==> config.mk <==
export PLATFORM = ihp-sg13g2
export DESIGN_NAME = lsu_ctrl
export DESIGN_NICKNAME = d
export VERILOG_FILES = /design/src/rtl/lsu_pkg.sv /design/src/rtl/lsu_align.sv /design/src/rtl/lsu_ctrl.sv
export SDC_FILE = /design/constraint.sdc
export NUM_CORES = 1
export LEC_CHECK = 0
export BUFFER_PORTS_ARGS = -buffer_cell sg13g2_buf_1
export CAP_MARGIN = 20
export CORE_MARGIN = 20
export CORE_UTILIZATION = 58
export CTS_CLUSTER_SIZE = 5
export DETAILED_ROUTE_END_ITERATION = 8
export PLACE_DENSITY = 0.89
export SYNTH_ARGS = -nofsm -noshare
export SYNTH_HDL_FRONTEND = slang
export SYNTH_SLANG_ARGS = --single-unit
export TNS_END_PERCENT = 30
==> constraint.sdc <==
create_clock -name clk -period 3.6 [get_ports clk]
set_clock_uncertainty 0.05 [all_clocks]
set_input_delay 0.18 -clock clk [delete_from_list [all_inputs] [get_ports clk]]
set_output_delay 0.18 -clock clk [all_outputs]
set_load 0.01 [all_outputs]
==> src/rtl/lsu_pkg.sv <==
// Shared constants and types for the load/store controller.
package lsu_pkg;

    localparam int DATA_W = 32;

    localparam logic [2:0] F3_B  = 3'b000;
    localparam logic [2:0] F3_H  = 3'b001;
    localparam logic [2:0] F3_W  = 3'b010;
    localparam logic [2:0] F3_BU = 3'b100;
    localparam logic [2:0] F3_HU = 3'b101;

    typedef enum logic [2:0] {
        S_IDLE   = 3'd0,
        S_LOAD   = 3'd1,
        S_RD_MOD = 3'd2,
        S_WRITE  = 3'd3,
        S_RESP   = 3'd4
    } state_e;

endpackage

==> src/rtl/lsu_align.sv <==
// Lane extraction/extension for loads and lane merge for sub-word stores.
module lsu_align
    import lsu_pkg::*;
(
    input  logic [2:0]        funct3_i,
    input  logic [1:0]        addr_i,
    input  logic [DATA_W-1:0] word_i,
    input  logic [DATA_W-1:0] wdata_i,
    output logic [DATA_W-1:0] ldata_o,
    output logic [DATA_W-1:0] merged_o
);

    logic [7:0]  byte_w;
    logic [15:0] half_w;

    always_comb begin
        byte_w = word_i[{addr_i, 3'b000} +: 8];
        half_w = addr_i[1] ? word_i[31:16] : word_i[15:0];

        ldata_o = word_i;
        case (funct3_i)
            F3_B:    ldata_o = {{24{byte_w[7]}}, byte_w};
            F3_BU:   ldata_o = {24'd0, byte_w};
            F3_H:    ldata_o = {{16{half_w[15]}}, half_w};
            F3_HU:   ldata_o = {16'd0, half_w};
            default: ldata_o = word_i;
        endcase

        merged_o = wdata_i;
        case (funct3_i)
            F3_B: begin
                merged_o = word_i;
                merged_o[{addr_i, 3'b000} +: 8] = wdata_i[7:0];
            end
            F3_H: begin
                merged_o = word_i;
                merged_o[{addr_i[1], 4'b0000} +: 16] = wdata_i[15:0];
            end
            default: merged_o = wdata_i;
        endcase
    end

endmodule

==> src/rtl/lsu_ctrl.sv <==
// Byte-addressed load/store front end for a word-wide data memory.
module lsu_ctrl
    import lsu_pkg::*;
#(
    parameter int ADDR_W = 6
) (
    input  logic              clk,
    input  logic              rst_i,
    input  logic              req_valid_i,
    output logic              req_ready_o,
    input  logic              req_we_i,
    input  logic [2:0]        req_funct3_i,
    input  logic [31:0]       req_addr_i,
    input  logic [DATA_W-1:0] req_wdata_i,
    output logic              rsp_valid_o,
    output logic [DATA_W-1:0] rsp_rdata_o,
    output logic              rsp_err_o,
    output logic              mem_rd_en_o,
    output logic              mem_wr_en_o,
    output logic [ADDR_W-1:0] mem_addr_o,
    output logic [DATA_W-1:0] mem_wdata_o,
    input  logic [DATA_W-1:0] mem_rdata_i
);

    localparam int BA_W = ADDR_W + 2;

    state_e            state_q, state_d;
    logic [2:0]        f3_q, f3_d;
    logic [BA_W-1:0]   addr_q, addr_d;
    logic [DATA_W-1:0] wdata_q, wdata_d;
    logic [DATA_W-1:0] rdata_q, rdata_d;
    logic [DATA_W-1:0] merge_q, merge_d;
    logic              err_q, err_d;

    logic [DATA_W-1:0] ldata;
    logic [DATA_W-1:0] merged;
    logic              f3_ok;
    logic              misal;
    logic              oor;
    logic              req_err;

    always_comb begin
        if (req_we_i) begin
            f3_ok = req_funct3_i inside {F3_B, F3_H, F3_W};
        end else begin
            f3_ok = req_funct3_i inside {F3_B, F3_H, F3_W, F3_BU, F3_HU};
        end
        misal = ((req_funct3_i[1:0] == 2'b01) && req_addr_i[0])
              || ((req_funct3_i[1:0] == 2'b10) && (req_addr_i[1:0] != 2'b00));
        oor     = |req_addr_i[31:BA_W];
        req_err = !f3_ok || misal || oor;
    end

    lsu_align u_align (
        .funct3_i (f3_q),
        .addr_i   (addr_q[1:0]),
        .word_i   (mem_rdata_i),
        .wdata_i  (wdata_q),
        .ldata_o  (ldata),
        .merged_o (merged)
    );

    always_ff @(posedge clk or posedge rst_i) begin
        if (rst_i) begin
            state_q <= S_IDLE;
            f3_q    <= '0;
            addr_q  <= '0;
            wdata_q <= '0;
            rdata_q <= '0;
            merge_q <= '0;
            err_q   <= 1'b0;
        end else begin
            state_q <= state_d;
            f3_q    <= f3_d;
            addr_q  <= addr_d;
            wdata_q <= wdata_d;
            rdata_q <= rdata_d;
            merge_q <= merge_d;
            err_q   <= err_d;
        end
    end

    always_comb begin
        state_d     = state_q;
        f3_d        = f3_q;
        addr_d      = addr_q;
        wdata_d     = wdata_q;
        rdata_d     = rdata_q;
        merge_d     = merge_q;
        err_d       = err_q;
        req_ready_o = 1'b0;
        rsp_valid_o = 1'b0;
        rsp_err_o   = 1'b0;
        mem_rd_en_o = 1'b0;
        mem_wr_en_o = 1'b0;
        mem_wdata_o = '0;

        unique case (state_q)
            S_IDLE: begin
                req_ready_o = 1'b1;
                if (req_valid_i) begin
                    f3_d    = req_funct3_i;
                    addr_d  = req_addr_i[BA_W-1:0];
                    wdata_d = req_wdata_i;
                    rdata_d = '0;
                    err_d   = req_err;
                    if (req_err) begin
                        state_d = S_RESP;
                    end else if (!req_we_i) begin
                        state_d = S_LOAD;
                    end else if (req_funct3_i == F3_W) begin
                        state_d = S_WRITE;
                    end else begin
                        state_d = S_RD_MOD;
                    end
                end
            end
            S_LOAD: begin
                mem_rd_en_o = 1'b1;
                rdata_d     = ldata;
                state_d     = S_RESP;
            end
            S_RD_MOD: begin
                mem_rd_en_o = 1'b1;
                merge_d     = merged;
                state_d     = S_WRITE;
            end
            S_WRITE: begin
                mem_wr_en_o = 1'b1;
                mem_wdata_o = (f3_q == F3_W) ? wdata_q : merge_q;
                state_d     = S_RESP;
            end
            S_RESP: begin
                rsp_valid_o = 1'b1;
                rsp_err_o   = err_q;
                state_d     = S_IDLE;
            end
            default: state_d = S_IDLE;
        endcase
    end

    assign rsp_rdata_o = rdata_q;
    assign mem_addr_o  = addr_q[BA_W-1:2];

endmodule

; ---- After elaboration in Yosys (flattened, before gate mapping)
; Index checks and enable logic that the tools add are counted.
[op_classes]
eq_ne = 15
add_sub_neg = 2
muxes = 20
reduce_logical = 18
shift = 5
[op_table]
columns = op, n
row1 = one-hot mux 32 bit (2 select lines), 2
row2 = one-hot mux 32 bit (4 select lines), 1
row3 = 2-to-1 mux 32 bit, 3
row4 = bitwise mux 32 bit, 2
row5 = "variable shift 16 x 7 -> 32 bit, first input constant", 1
row6 = "variable shift 8 x 7 -> 32 bit, first input constant", 1
row7 = variable part select 16 x 7 -> 32 bit, 1
row8 = variable part select 32 x 6 -> 8 bit, 1
row9 = variable part select 8 x 7 -> 32 bit, 1
row10 = OR reduction 24 bit, 1
row11 = 2-to-1 mux 16 bit, 1
row12 = "== test 3 bit, second input constant", 5
row13 = negator 5 -> 7 bit, 2
row14 = "== test 3 x 2 -> 1 bit, second input constant", 4
row15 = "== test 3 x 1 -> 1 bit, second input constant", 3
row16 = logical NOT 3 bit, 3
row17 = one-hot mux 3 bit (3 select lines), 1
row18 = 2-to-1 mux 1 bit, 7
row19 = 2-to-1 mux 3 bit, 2
row20 = nonzero test 5 bit, 1
row21 = AND reduction 2 bit, 2
row22 = nonzero test 2 bit, 2
row23 = OR reduction 2 bit, 2
row24 = logical OR 1 bit, 3
row25 = other kinds (7), 8
[totals]
reg_bits = 111
wordCells = 67
inputBits = 103

; ---- Longest topological paths before layout
; Gate-level depths: netlist (run 1).
[logic_depth]
word_depth = 9
ltp_mapped = 8

; ---- Hierarchy
; A second synthesis (run 1) with hierarchy kept.
[hier_totals]
cells_unflattened = 667
hier_area_um2 = 11514.5
[modules_own_cells]
columns = module, area_per_inst_um2, cells_each, instances
row1 = lsu_ctrl, 9235.3, 458, 1
row2 = lsu_align, 2279.2, 209, 1

; ---- Worst setup path after synthesis (run 1)
; OpenSTA, ideal clock, no wires.
[synth_path]
kind = register to register
start = register addr_q[0]
end = register rdata_q[2], in the netlist rsp_rdata_o[2]
path_buffers = 2
synth_period_minus_slack_ns = 1.075
slack_ns = 2.525
setup_ns = 0.123
required_ns = 3.427
arrival_ns = 0.902
stages_incl_launch_ff = 7
cell_sequence = dfrbpq_1 buf_8 nor2b_1 buf_4 mux2_1 a221oi_1 o21ai_1
[synth_between]
elab_chain_len = 3
[synth_lines]
columns = item, line
row1 = from (decl), lsu_ctrl.sv:29  ; logic [BA_W-1:0] addr_q, addr_d;
row2 = from (signal assigned), lsu_ctrl.sv:75  ; addr_q <= addr_d;
row3 = variable part select 32 x 6 -> 8 bit, lsu_align.sv:17  ; byte_w = word_i[{addr_i, 3'b000} +: 8];
row4 = one-hot mux 32 bit (4 select lines), lsu_align.sv:21  ; case (funct3_i)
row5 = one-hot mux 32 bit (2 select lines), lsu_ctrl.sv:98  ; unique case (state_q)
row6 = to (signal assigned), lsu_ctrl.sv:77  ; rdata_q <= rdata_d;
row7 = to (decl), lsu_ctrl.sv:31  ; logic [DATA_W-1:0] rdata_q, rdata_d;
; No other way between the ends.
; A chain may end at the register's enable or synchronous reset.

; ---- Worst setup path in the final report (run 1)
[layout_path]
start = register f3_q[1]
end = output port mem_wdata_o[25]
[layout_between]
elab_chain_len = 3
[layout_lines]
columns = item, line
row1 = from (decl), lsu_ctrl.sv:28  ; logic [2:0] f3_q, f3_d;
row2 = from (signal assigned), lsu_ctrl.sv:66  ; f3_q <= '0;
row3 = from (signal assigned), lsu_ctrl.sv:74  ; f3_q <= f3_d;
row4 = == test 3 x 2 -> 1 bit, lsu_ctrl.sv:130  ; mem_wdata_o = (f3_q == F3_W) ? wdata_q : merge_q;
row5 = 2-to-1 mux 32 bit, lsu_ctrl.sv:130
row6 = 2-to-1 mux 32 bit, lsu_ctrl.sv:98
row7 = to (decl), lsu_ctrl.sv:21  ; output logic [DATA_W-1:0] mem_wdata_o,
; No other way between the ends.

==> out/metrics.csv, run 1 <==
metric,value,unit
num_rows,35,
cp_data_arrival_time,1910,ps
violations,fanout limit,
yosysWarnings,1,
drc_errors,0,
cts.sinks,111,
leakage,0.410,uW
layout_common_cells,"246 x buf_1, 111 x dfrbpq_1, 104 x nand2_1",
finalSetupTns,0,ps
cts_resized,0,
drtIter0Drc,564,
vias_per_cell,7.01,
synth_area,10900,um^2
io_buffers,177,
crit_slowest_cell,dfrbpq_1,
core_region_area,18100,um^2
slew_viol_final,0,
status,"finished, violations left",
antenna_found_initial,0,
slowest_delay,250,ps
drt-total-wl,29700,um
grt_max_degree,17,
avgSynthCellArea,17.2,um^2
critPathMostFrequentCell,buf_1,
cts_root_buf,buf_4,
path_clk_slew,40,ps
min_path_type,in2reg,
grt_pass1_vias,5960,
ios,178,
max_slew.worst_pin.slew,533,ps
cts_buffers,17,
worstPathCellList,inv_1 > or3_1 > buf_1 > buf_1 > buf_1 > nand2_1 > a21oi_1 > buf_1,
ys_seq_elements,111,
setup_viol,0,
critPathLaunchType,flop,
critPathKind,reg2out,
drt_first_pass_iters,5,
ant_nets,0,
start_util,0.605,
drv_fanout,1,
peakVddDrop,0.00340,V
grt_usage,0.127,
post-place-ws,1700,ps
n_tap_cell,0,
crit_required,3370,ps
hpwlAfterDp,23200,um
globalplace.congestion,0.588,
n_antenna_cell,0,
synth_cell_types,28,
die_y,177,um
grt_pass1_wl,44400,um
final_common_cell,buf_1,
cts_tree,built,
maxSlewHeadroom,0.787,
drive_above_1_share,0.0295,
vias,6176,
rsz0062_at_grt,false,
yosys_most_used_dff,dfrbpq_1,
routedWlPerCell,33.7,um
max_cap_violations,0,
insertion_delay,340,ps
fin_crit_sh,0.595,
pwr_density_cell,211,nW/um^2
crit_fanout,8,
setup_slack,1460,ps
die-area,31500,um^2
synth_nets,739,
nets,985,
cts_buffer_depth,2,
synthCells,636,
cts_setup_buffers,0,
finalHoldViolations,0,
cts.htree.levels,4,
cp-end-kind,output port,
area_delta_synth_final,20.3,%
die_x,177,um
timing.fmax,0.467,GHz
layout_min_cycle_time,2140,ps
grt_overflow_total,0,
postCtsHoldBufs,39,
seq_area_frac_synth,0.497,
-- power breakdown --
part | internal (uW) | switching [uW]
logic | 186 | 206
clock network | 337 | 289
registers | 1700 | 60.5
total | 2230 | 556
-- state kept, by name (all words and copies together), names as in the netlist --
name         count
merge_q         32
addr_q           8
f3_q             3
err_q            1
wdata_q         32
rsp_rdata_o     32
state_q          3
-- layout make-up --
class / count / area (um^2)
Timing Repair Buffer: 285 / 2420
Fill cell: 751 / 4930
Clock buffer: 17 / 392
Multi-Input combinational cell: 440 / 4770
Inverter: 27 / 147
Sequential cell: 111 / 5440
Clock inverter: 1 / 5.44
-- cell usage after synthesis (10+ instances only) --
master | instances | area, um^2
dfrbpq_1 | 111 | 5440
nand2_1 | 104 | 755
mux2_1 | 79 | 1430
a22oi_1 | 68 | 738
a21oi_1 | 52 | 472
o21ai_1 | 34 | 308
inv_1 | 27 | 147
buf_1 | 23 | 167
and2_1 | 22 | 200
buf_2 | 21 | 191
nor2b_1 | 15 | 136
a221oi_1 | 13 | 189
nor2_1 | 13 | 94.3
buf_4 | 10 | 145
-- per-layer routing --
metal / track usage / vias up / wire length (um)
Metal2: 0.325 / 2891 / 14100
Metal5: 0.000338 / - / 179
Metal3: 0.187 / 442 / 12400
Metal4: 0.0131 / 23 / 3000
Metal1: - / 2820 / -
-- through the flow --
step | hold slack, ps | instance area (um^2) | utilization | total power [uW] | instances
2_1_floorplan | 212 | 10900 | - | 2030 | 636
3_3_place_gp | 223 | 12100 | 0.671 | 2110 | 824
3_5_place_dp | 227 | 12100 | 0.671 | 2130 | 824
4_1_cts | 9.46 | 13200 | 0.728 | 2770 | 881
5_1_grt | 3.99 | 13200 | 0.728 | 2860 | 881
6_report | 22.2 | 13200 | 0.728 | 2780 | 881
-- path summary, 6_finish.rpt --
check	startpoint	to	slack, ps	cells after the start
max	f3_q[1]	mem_wdata_o[25]	1460	8
min	req_we_i	state_q[1]	20	3
max reg2reg	state_q[0]	wdata_q[23]	1630	7
min reg2reg	merge_q[18]	merge_q[18]	240	2
max in group asynchronous	rst_i	rsp_rdata_o[13]	2330	6
min in group asynchronous	rst_i	wdata_q[26]	170	2
-- kinds of logic after synthesis --
family,Yosys count,share of synthesized area
AND/OR/NAND/NOR,190,0.144
AO/OA/AOI/OAI,171,0.161
buffers and inverters,85,0.0680
flip-flops,111,0.497
multiplexers,79,0.131
-- worst max-delay path, delay by kind of cell, from the launching register on --
| family | cells | cell delay, ps |
|---|---|---|
| AND/OR/NAND/NOR | 2 | 350 |
| buffers and inverters | 5 | 850 |
| flip-flops | 1 | 250 |
| AO/OA/AOI/OAI | 1 | 120 |
Note: power is estimated with default switching activity, not from simulation.
==> inputs of run 2 (changes only) <==
- CORE_UTILIZATION: 58 -> 54
- PLACE_DENSITY: 0.89 -> 0.83
- clock period: 3.6 -> 2 ns (I/O delays scaled with it)
==> run 2 against run 1 <==
Effect of this change:
- the flow still finishes with violations (fanout limit)
- sequential cell count unchanged
- first-iteration DRC count decreased by 21%
- sequential share of layout area decreased by 1.7 points
- combinational power increased by 80%
- cell area increased by 4.2%
- routed wire length decreased by 0.79%
- core utilization decreased by 1.8 points
- setup slack got worse by 1200 ps
- clock-buffer cell count unchanged
- sequential power increased by 81%
- global-route usage decreased by 0.95 points
- worst hold slack got worse by 8.8 ps
==> out/metrics.csv, run 2 (synthesis results as in run 1) <==
metric,value,unit,change
fin_crit_sh,0.863,,
timing.fmax,0.579,GHz,
die_y,182,um,+2.8%
grt_overflow_total,0,,unchanged
io_buffers,177,,unchanged
globalplace.congestion,0.623,,+6.1%
cts_buffers,17,,unchanged
antenna_found_initial,0,,unchanged
cts_root_buf,buf_8,,
peakVddDrop,0.0238,V,+600%
pwr_density_cell,415,nW/um^2,+97%
r2r_slack,530,ps,-1100 ps
num_rows,36,,+2.9%
grt_usage,0.117,,-0.00947
cts_buffer_depth,2,,unchanged
final_common_cell,buf_1,,
grt_pass1_vias,5905,,-0.92%
insertion_delay,300,ps,-40 ps
n_tap_cell,0,,unchanged
crit_required,1850,ps,-1520 ps
postLayoutCoreUtil,0.710,,-0.0179
layout_common_cells,"249 x buf_1, 111 x dfrbpq_1, 104 x nand2_1",,
grt_pass1_wl,43900,um,-1.0%
cp-end-kind,output port,,
vias_per_cell,6.56,,-6.5%
n_antenna_cell,0,,unchanged
cts.sinks,111,,unchanged
violations,fanout limit,,
hpwlAfterDp,23300,um,+0.29%
start_util,0.566,,-0.0387
critPathKind,reg2out,,
ios,178,,unchanged
crit_fanout,7,,-1
grt_max_degree,17,,unchanged
maxSlewHeadroom,0.787,,about the same
nFillCells,849,,+13%
leakage,0.458,uW,+11%
rsz0062_at_grt,false,,
post-place-ws,550,ps,-1150 ps
routedWlPerCell,32.9,um,-2.5%
layout_min_cycle_time,1730,ps,
min_path_type,in2reg,,
drt_first_pass_iters,5,,unchanged
setup_viol,0,,unchanged
core_region_area,19300,um^2,+6.8%
ant_nets,0,,unchanged
max_slew.worst_pin.slew,535,ps,+1.35 ps
cts.htree.levels,4,,unchanged
finalHoldViolations,0,,unchanged
drtIter0Drc,445,,-21%
die-area,33300,um^2,+5.7%
place_area,12200,um^2,+0.54%
drv_fanout,1,,unchanged
cts_tree,built,,
critPathLaunchType,flop,,
finalSetupTns,0,ps,unchanged
path_clk_slew,30,ps,about the same
cp_data_arrival_time,1580,ps,-330 ps
die_x,182,um,+2.8%
placed_cells,831,,+0.85%
slew_viol_final,0,,unchanged
area_delta_synth_final,25.4,%,
drt-total-wl,29500,um,-0.79%
vias,5876,,-4.9%
max_cap_violations,0,,unchanged
drive_above_1_share,0.0346,,+0.00509
setup_slack,273,ps,-1180 ps
final_area,13700,um^2,+4.2%
nets,1000,,+1.5%
status,"finished, violations left",,
drc_errors,0,,unchanged
fin_cells,896,,+1.7%
-- run 2: cell types whose count changed in the layout (fill, tap and decap cells not counted) --
cell           delta
buf_8            -15
buf_2             +3
inv_1             -1
inv_2             +1
buf_16           +16
buf_1             +3
dlygate4sd3_1     +8
-- run 2: layout make-up --
class	instances	area [um^2]	share of cell area
clock buffers	17	749	0.0546
clock inverters	1	5.44	0.000397
inverters	27	149	0.0108
multi-input cells	440	4770	0.347
flip-flops and latches	111	5440	0.396
repair buffers	300	2620	0.191
-- run 2: routing by layer --
| layer | vias up | routed length (um) | GRT usage |
|---|---|---|---|
| Metal2 | 2714 | 14800 | 0.299 |
| Metal1 | 2848 | - | - |
| Metal3 | 309 | 12500 | 0.175 |
| Metal5 | - | 59 | 0.000840 |
| Metal4 | 5 | 2120 | 0.0105 |
-- run 2: path summary, 6_finish.rpt --
kind                                    to  depth (start not counted)      startpoint
max in group asynchronous       wdata_q[4]                          5           rst_i
setup reg to reg               wdata_q[21]                          6      state_q[0]
setup / recovery           mem_wdata_o[23]                          7         f3_q[1]
hold / removal              rsp_rdata_o[0]                          3  mem_rdata_i[0]
hold reg to reg                merge_q[21]                          2     merge_q[21]
min in group asynchronous      wdata_q[23]                          2           rst_i
-- run 2: timing repair --
| action | 4_1_cts | 5_1_grt |
|---|---|---|
| hold buffers | 47 | 0 |
| setup buffers | 0 | 0 |
| resized for setup | 0 | 0 |
| endpoints found under the hold margin | 46 | 0 |
-- run 2: stage by stage --
stage	power, uW	hold WS, ps
floorplan	3650	172
global placement	3820	222
detailed placement	3840	224
CTS	5700	0.390
global route	5850	14.3
finish	5700	13.3
-- run 2: power by group --
group / total, uW / switching (uW) / internal (uW)
logic: 706 / 361 / 344
clock network: 1810 / 610 / 1200
registers: 3180 / 110 / 3070
-- run 2: worst max-delay path, stage by stage (launching register included) --
cell      delay, ps
dfrbpq_1        230
inv_1           140
nor3_2          250
buf_1           200
buf_1           170
nand2_1          80
a21oi_1          90
buf_1           120
==> inputs of run 3 (changes only) <==
- CORE_MARGIN: 20 -> not set
==> run 3 against run 2 <==
Effect of this change:
- the flow still finishes with violations (fanout limit)
- non-clock buffer count shrank 2
- critical path type unchanged
- global-route usage grew 1.1 points
- critical path depth is the same
==> out/metrics.csv, run 3 (synthesis results as in run 1) <==
metric,value,unit,change
status,"finished, violations left",,
violations,fanout limit,,
cp_data_arrival_time,1700,ps,+120 ps
grt_max_degree,17,,unchanged
core_region_area,19900,um^2,+2.8%
start_util,0.551,,-0.0153
cts_buffer_depth,2,,unchanged
pwr_density_cell,418,nW/um^2,+0.80%
grt_pass1_wl,44900,um,+2.2%
ant_nets,0,,unchanged
p_int,4620,uW,about the same
crit_slowest_cell,dfrbpq_1,,
peakVddDrop,0.00979,V,-59%
max_cap_violations,0,,unchanged
crit_fanout,8,,+1
sw_frac_of_total,0.195,,+0.00505
path_clk_slew,30,ps,about the same
postLayoutCoreUtil,0.689,,-0.0206
cp-end-kind,output port,,
p_switching,1120,uW,+3.3%
critPathMostFrequentCell,buf_1,,
rsz0062_at_grt,false,,
hold_path.startpoint,req_funct3_i[1],,
final_common_cell,buf_1,,
cp-startpoint,f3_q[1],,
layout_common_cells,"250 x buf_1, 111 x dfrbpq_1, 104 x nand2_1",,
timing.fmax,0.541,GHz,-6.6%
globalplace.congestion,0.588,,-5.7%
min_path_type,in2reg,,
p_seq_frac,0.556,,-0.003
fin_crit_sh,0.924,,+0.0610
ios,178,,unchanged
max_slew.worst_pin.slew,520,ps,-14.5 ps
clkPwrFrac,0.320,,+0.003
die_x,177,um,-2.7%
drt-total-wl,30100,um,+2.2%
die_y,177,um,-2.7%
finalSetupTns,0,ps,unchanged
worstReg2RegStart,f3_q[0],,
p_comb_frac,0.125,,about the same
place_area,12200,um^2,about the same
worstPathCellList,inv_1 > nor3_2 > buf_1 > buf_1 > nand2_1 > a21oi_1 > buf_1,,
grt_pass1_vias,6103,,+3.4%
drv_fanout,1,,unchanged
die-area,31500,um^2,-5.4%
layout_min_cycle_time,1850,ps,+122 ps
n_tap_cell,0,,unchanged
drt_first_pass_iters,5,,unchanged
drtIter0Drc,535,,+20%
critPathLaunchType,flop,,
cts_setup_buffers,0,,unchanged
cts_root_buf,buf_8,,
crit_required,1850,ps,about the same
critPathKind,reg2out,,
drive_above_1_share,0.0324,,-0.00216
antenna_found_initial,0,,unchanged
io_buffers,177,,unchanged
slowest_delay,280,ps,+30 ps
cts.htree.levels,4,,unchanged
nets,998,,-0.20%
finalHoldViolations,0,,unchanged
hpwlAfterDp,23200,um,-0.33%
cts_buffers,17,,unchanged
insertion_delay,300,ps,about the same
routedWlPerCell,33.7,um,+2.4%
cts_tree,built,,
grt_overflow_total,0,,unchanged
setup_viol,0,,unchanged
leakage,0.492,uW,+7.5%
vias_per_cell,6.76,,+3.0%
vias,6040,,+2.8%
p_total,5730,uW,+0.60%
slew_viol_final,0,,unchanged
grt_usage,0.128,,+0.0109
cts.sinks,111,,unchanged
area_delta_synth_final,25.1,%,
drc_errors,0,,unchanged
n_antenna_cell,0,,unchanged
final_area,13700,um^2,-0.20%
num_rows,37,,+2.8%
maxSlewHeadroom,0.793,,+0.00577
run 3: cell count changes in the layout (fill, tap and decap cells not counted):
cell	delta
buf_2	-2
buf_1	+1
dlygate4sd3_1	-1
run 3: critical path, delay by kind of cell (launching register included):
kind	cells	cell delay [ps]
DFF	1	280
and+or+nand+nor	2	280
AOI/OAI and AO/OA	1	120
buffers and inverters	4	720
run 3: timing repair:
item / CTS / global route
hold buffers: 46 / 0
resized for setup: 0 / 0
endpoints found under the hold margin: 45 / 0
setup endpoints to repair: 0 / 0
run 3: layout make-up:
type | count | area, um^2
clock buffers | 17 | 749
clock inverters | 1 | 5.44
fillers | 891 | 6170
inverters | 27 | 149
multi-input cells | 440 | 4770
flip-flops and latches | 111 | 5440
repair buffers | 298 | 2590
run 3: layer usage:
| metal | track usage | part of all wire | vias to the layer above | routed length (um) |
|---|---|---|---|---|
| Metal1 | - | - | 2841 | - |
| Metal2 | 0.324 | 0.49 | 2813 | 14700 |
| Metal3 | 0.191 | 0.42 | 384 | 12800 |
| Metal4 | 0.0142 | 0.089 | 2 | 2680 |
| Metal5 | 0.000453 | 0.0011 | - | 33 |
run 3: stage by stage:
stage	setup WS [ps]	instances	hold slack, ps
CTS	167	894	0.867
global route	59.2	894	9.43
global placement	584	830	224
floorplan	670	636	172
finish	151	894	4.86
detailed placement	495	830	227
run 3: final timing paths:
kind                                    to  slack (ps)  cells after the start
setup / recovery            mem_wdata_o[0]         150                      7
hold / removal                     f3_q[1]           5                      2
setup reg to reg                merge_q[0]         480                      5
hold reg to reg                merge_q[20]         230                      2
max in group asynchronous       wdata_q[5]         810                      6
min in group asynchronous  rsp_rdata_o[21]         370                      3
run 3: power by group through the flow:
| stage | registers, uW | clock network, uW | logic, uW |
|---|---|---|---|
| floorplan | 3150 | 0 | 498 |
| global placement | 3210 | 0 | 608 |
| detailed placement | 3210 | 0 | 635 |
| CTS | 3180 | 1830 | 694 |
| global route | 3200 | 1910 | 762 |
| finish | 3190 | 1830 | 716 |
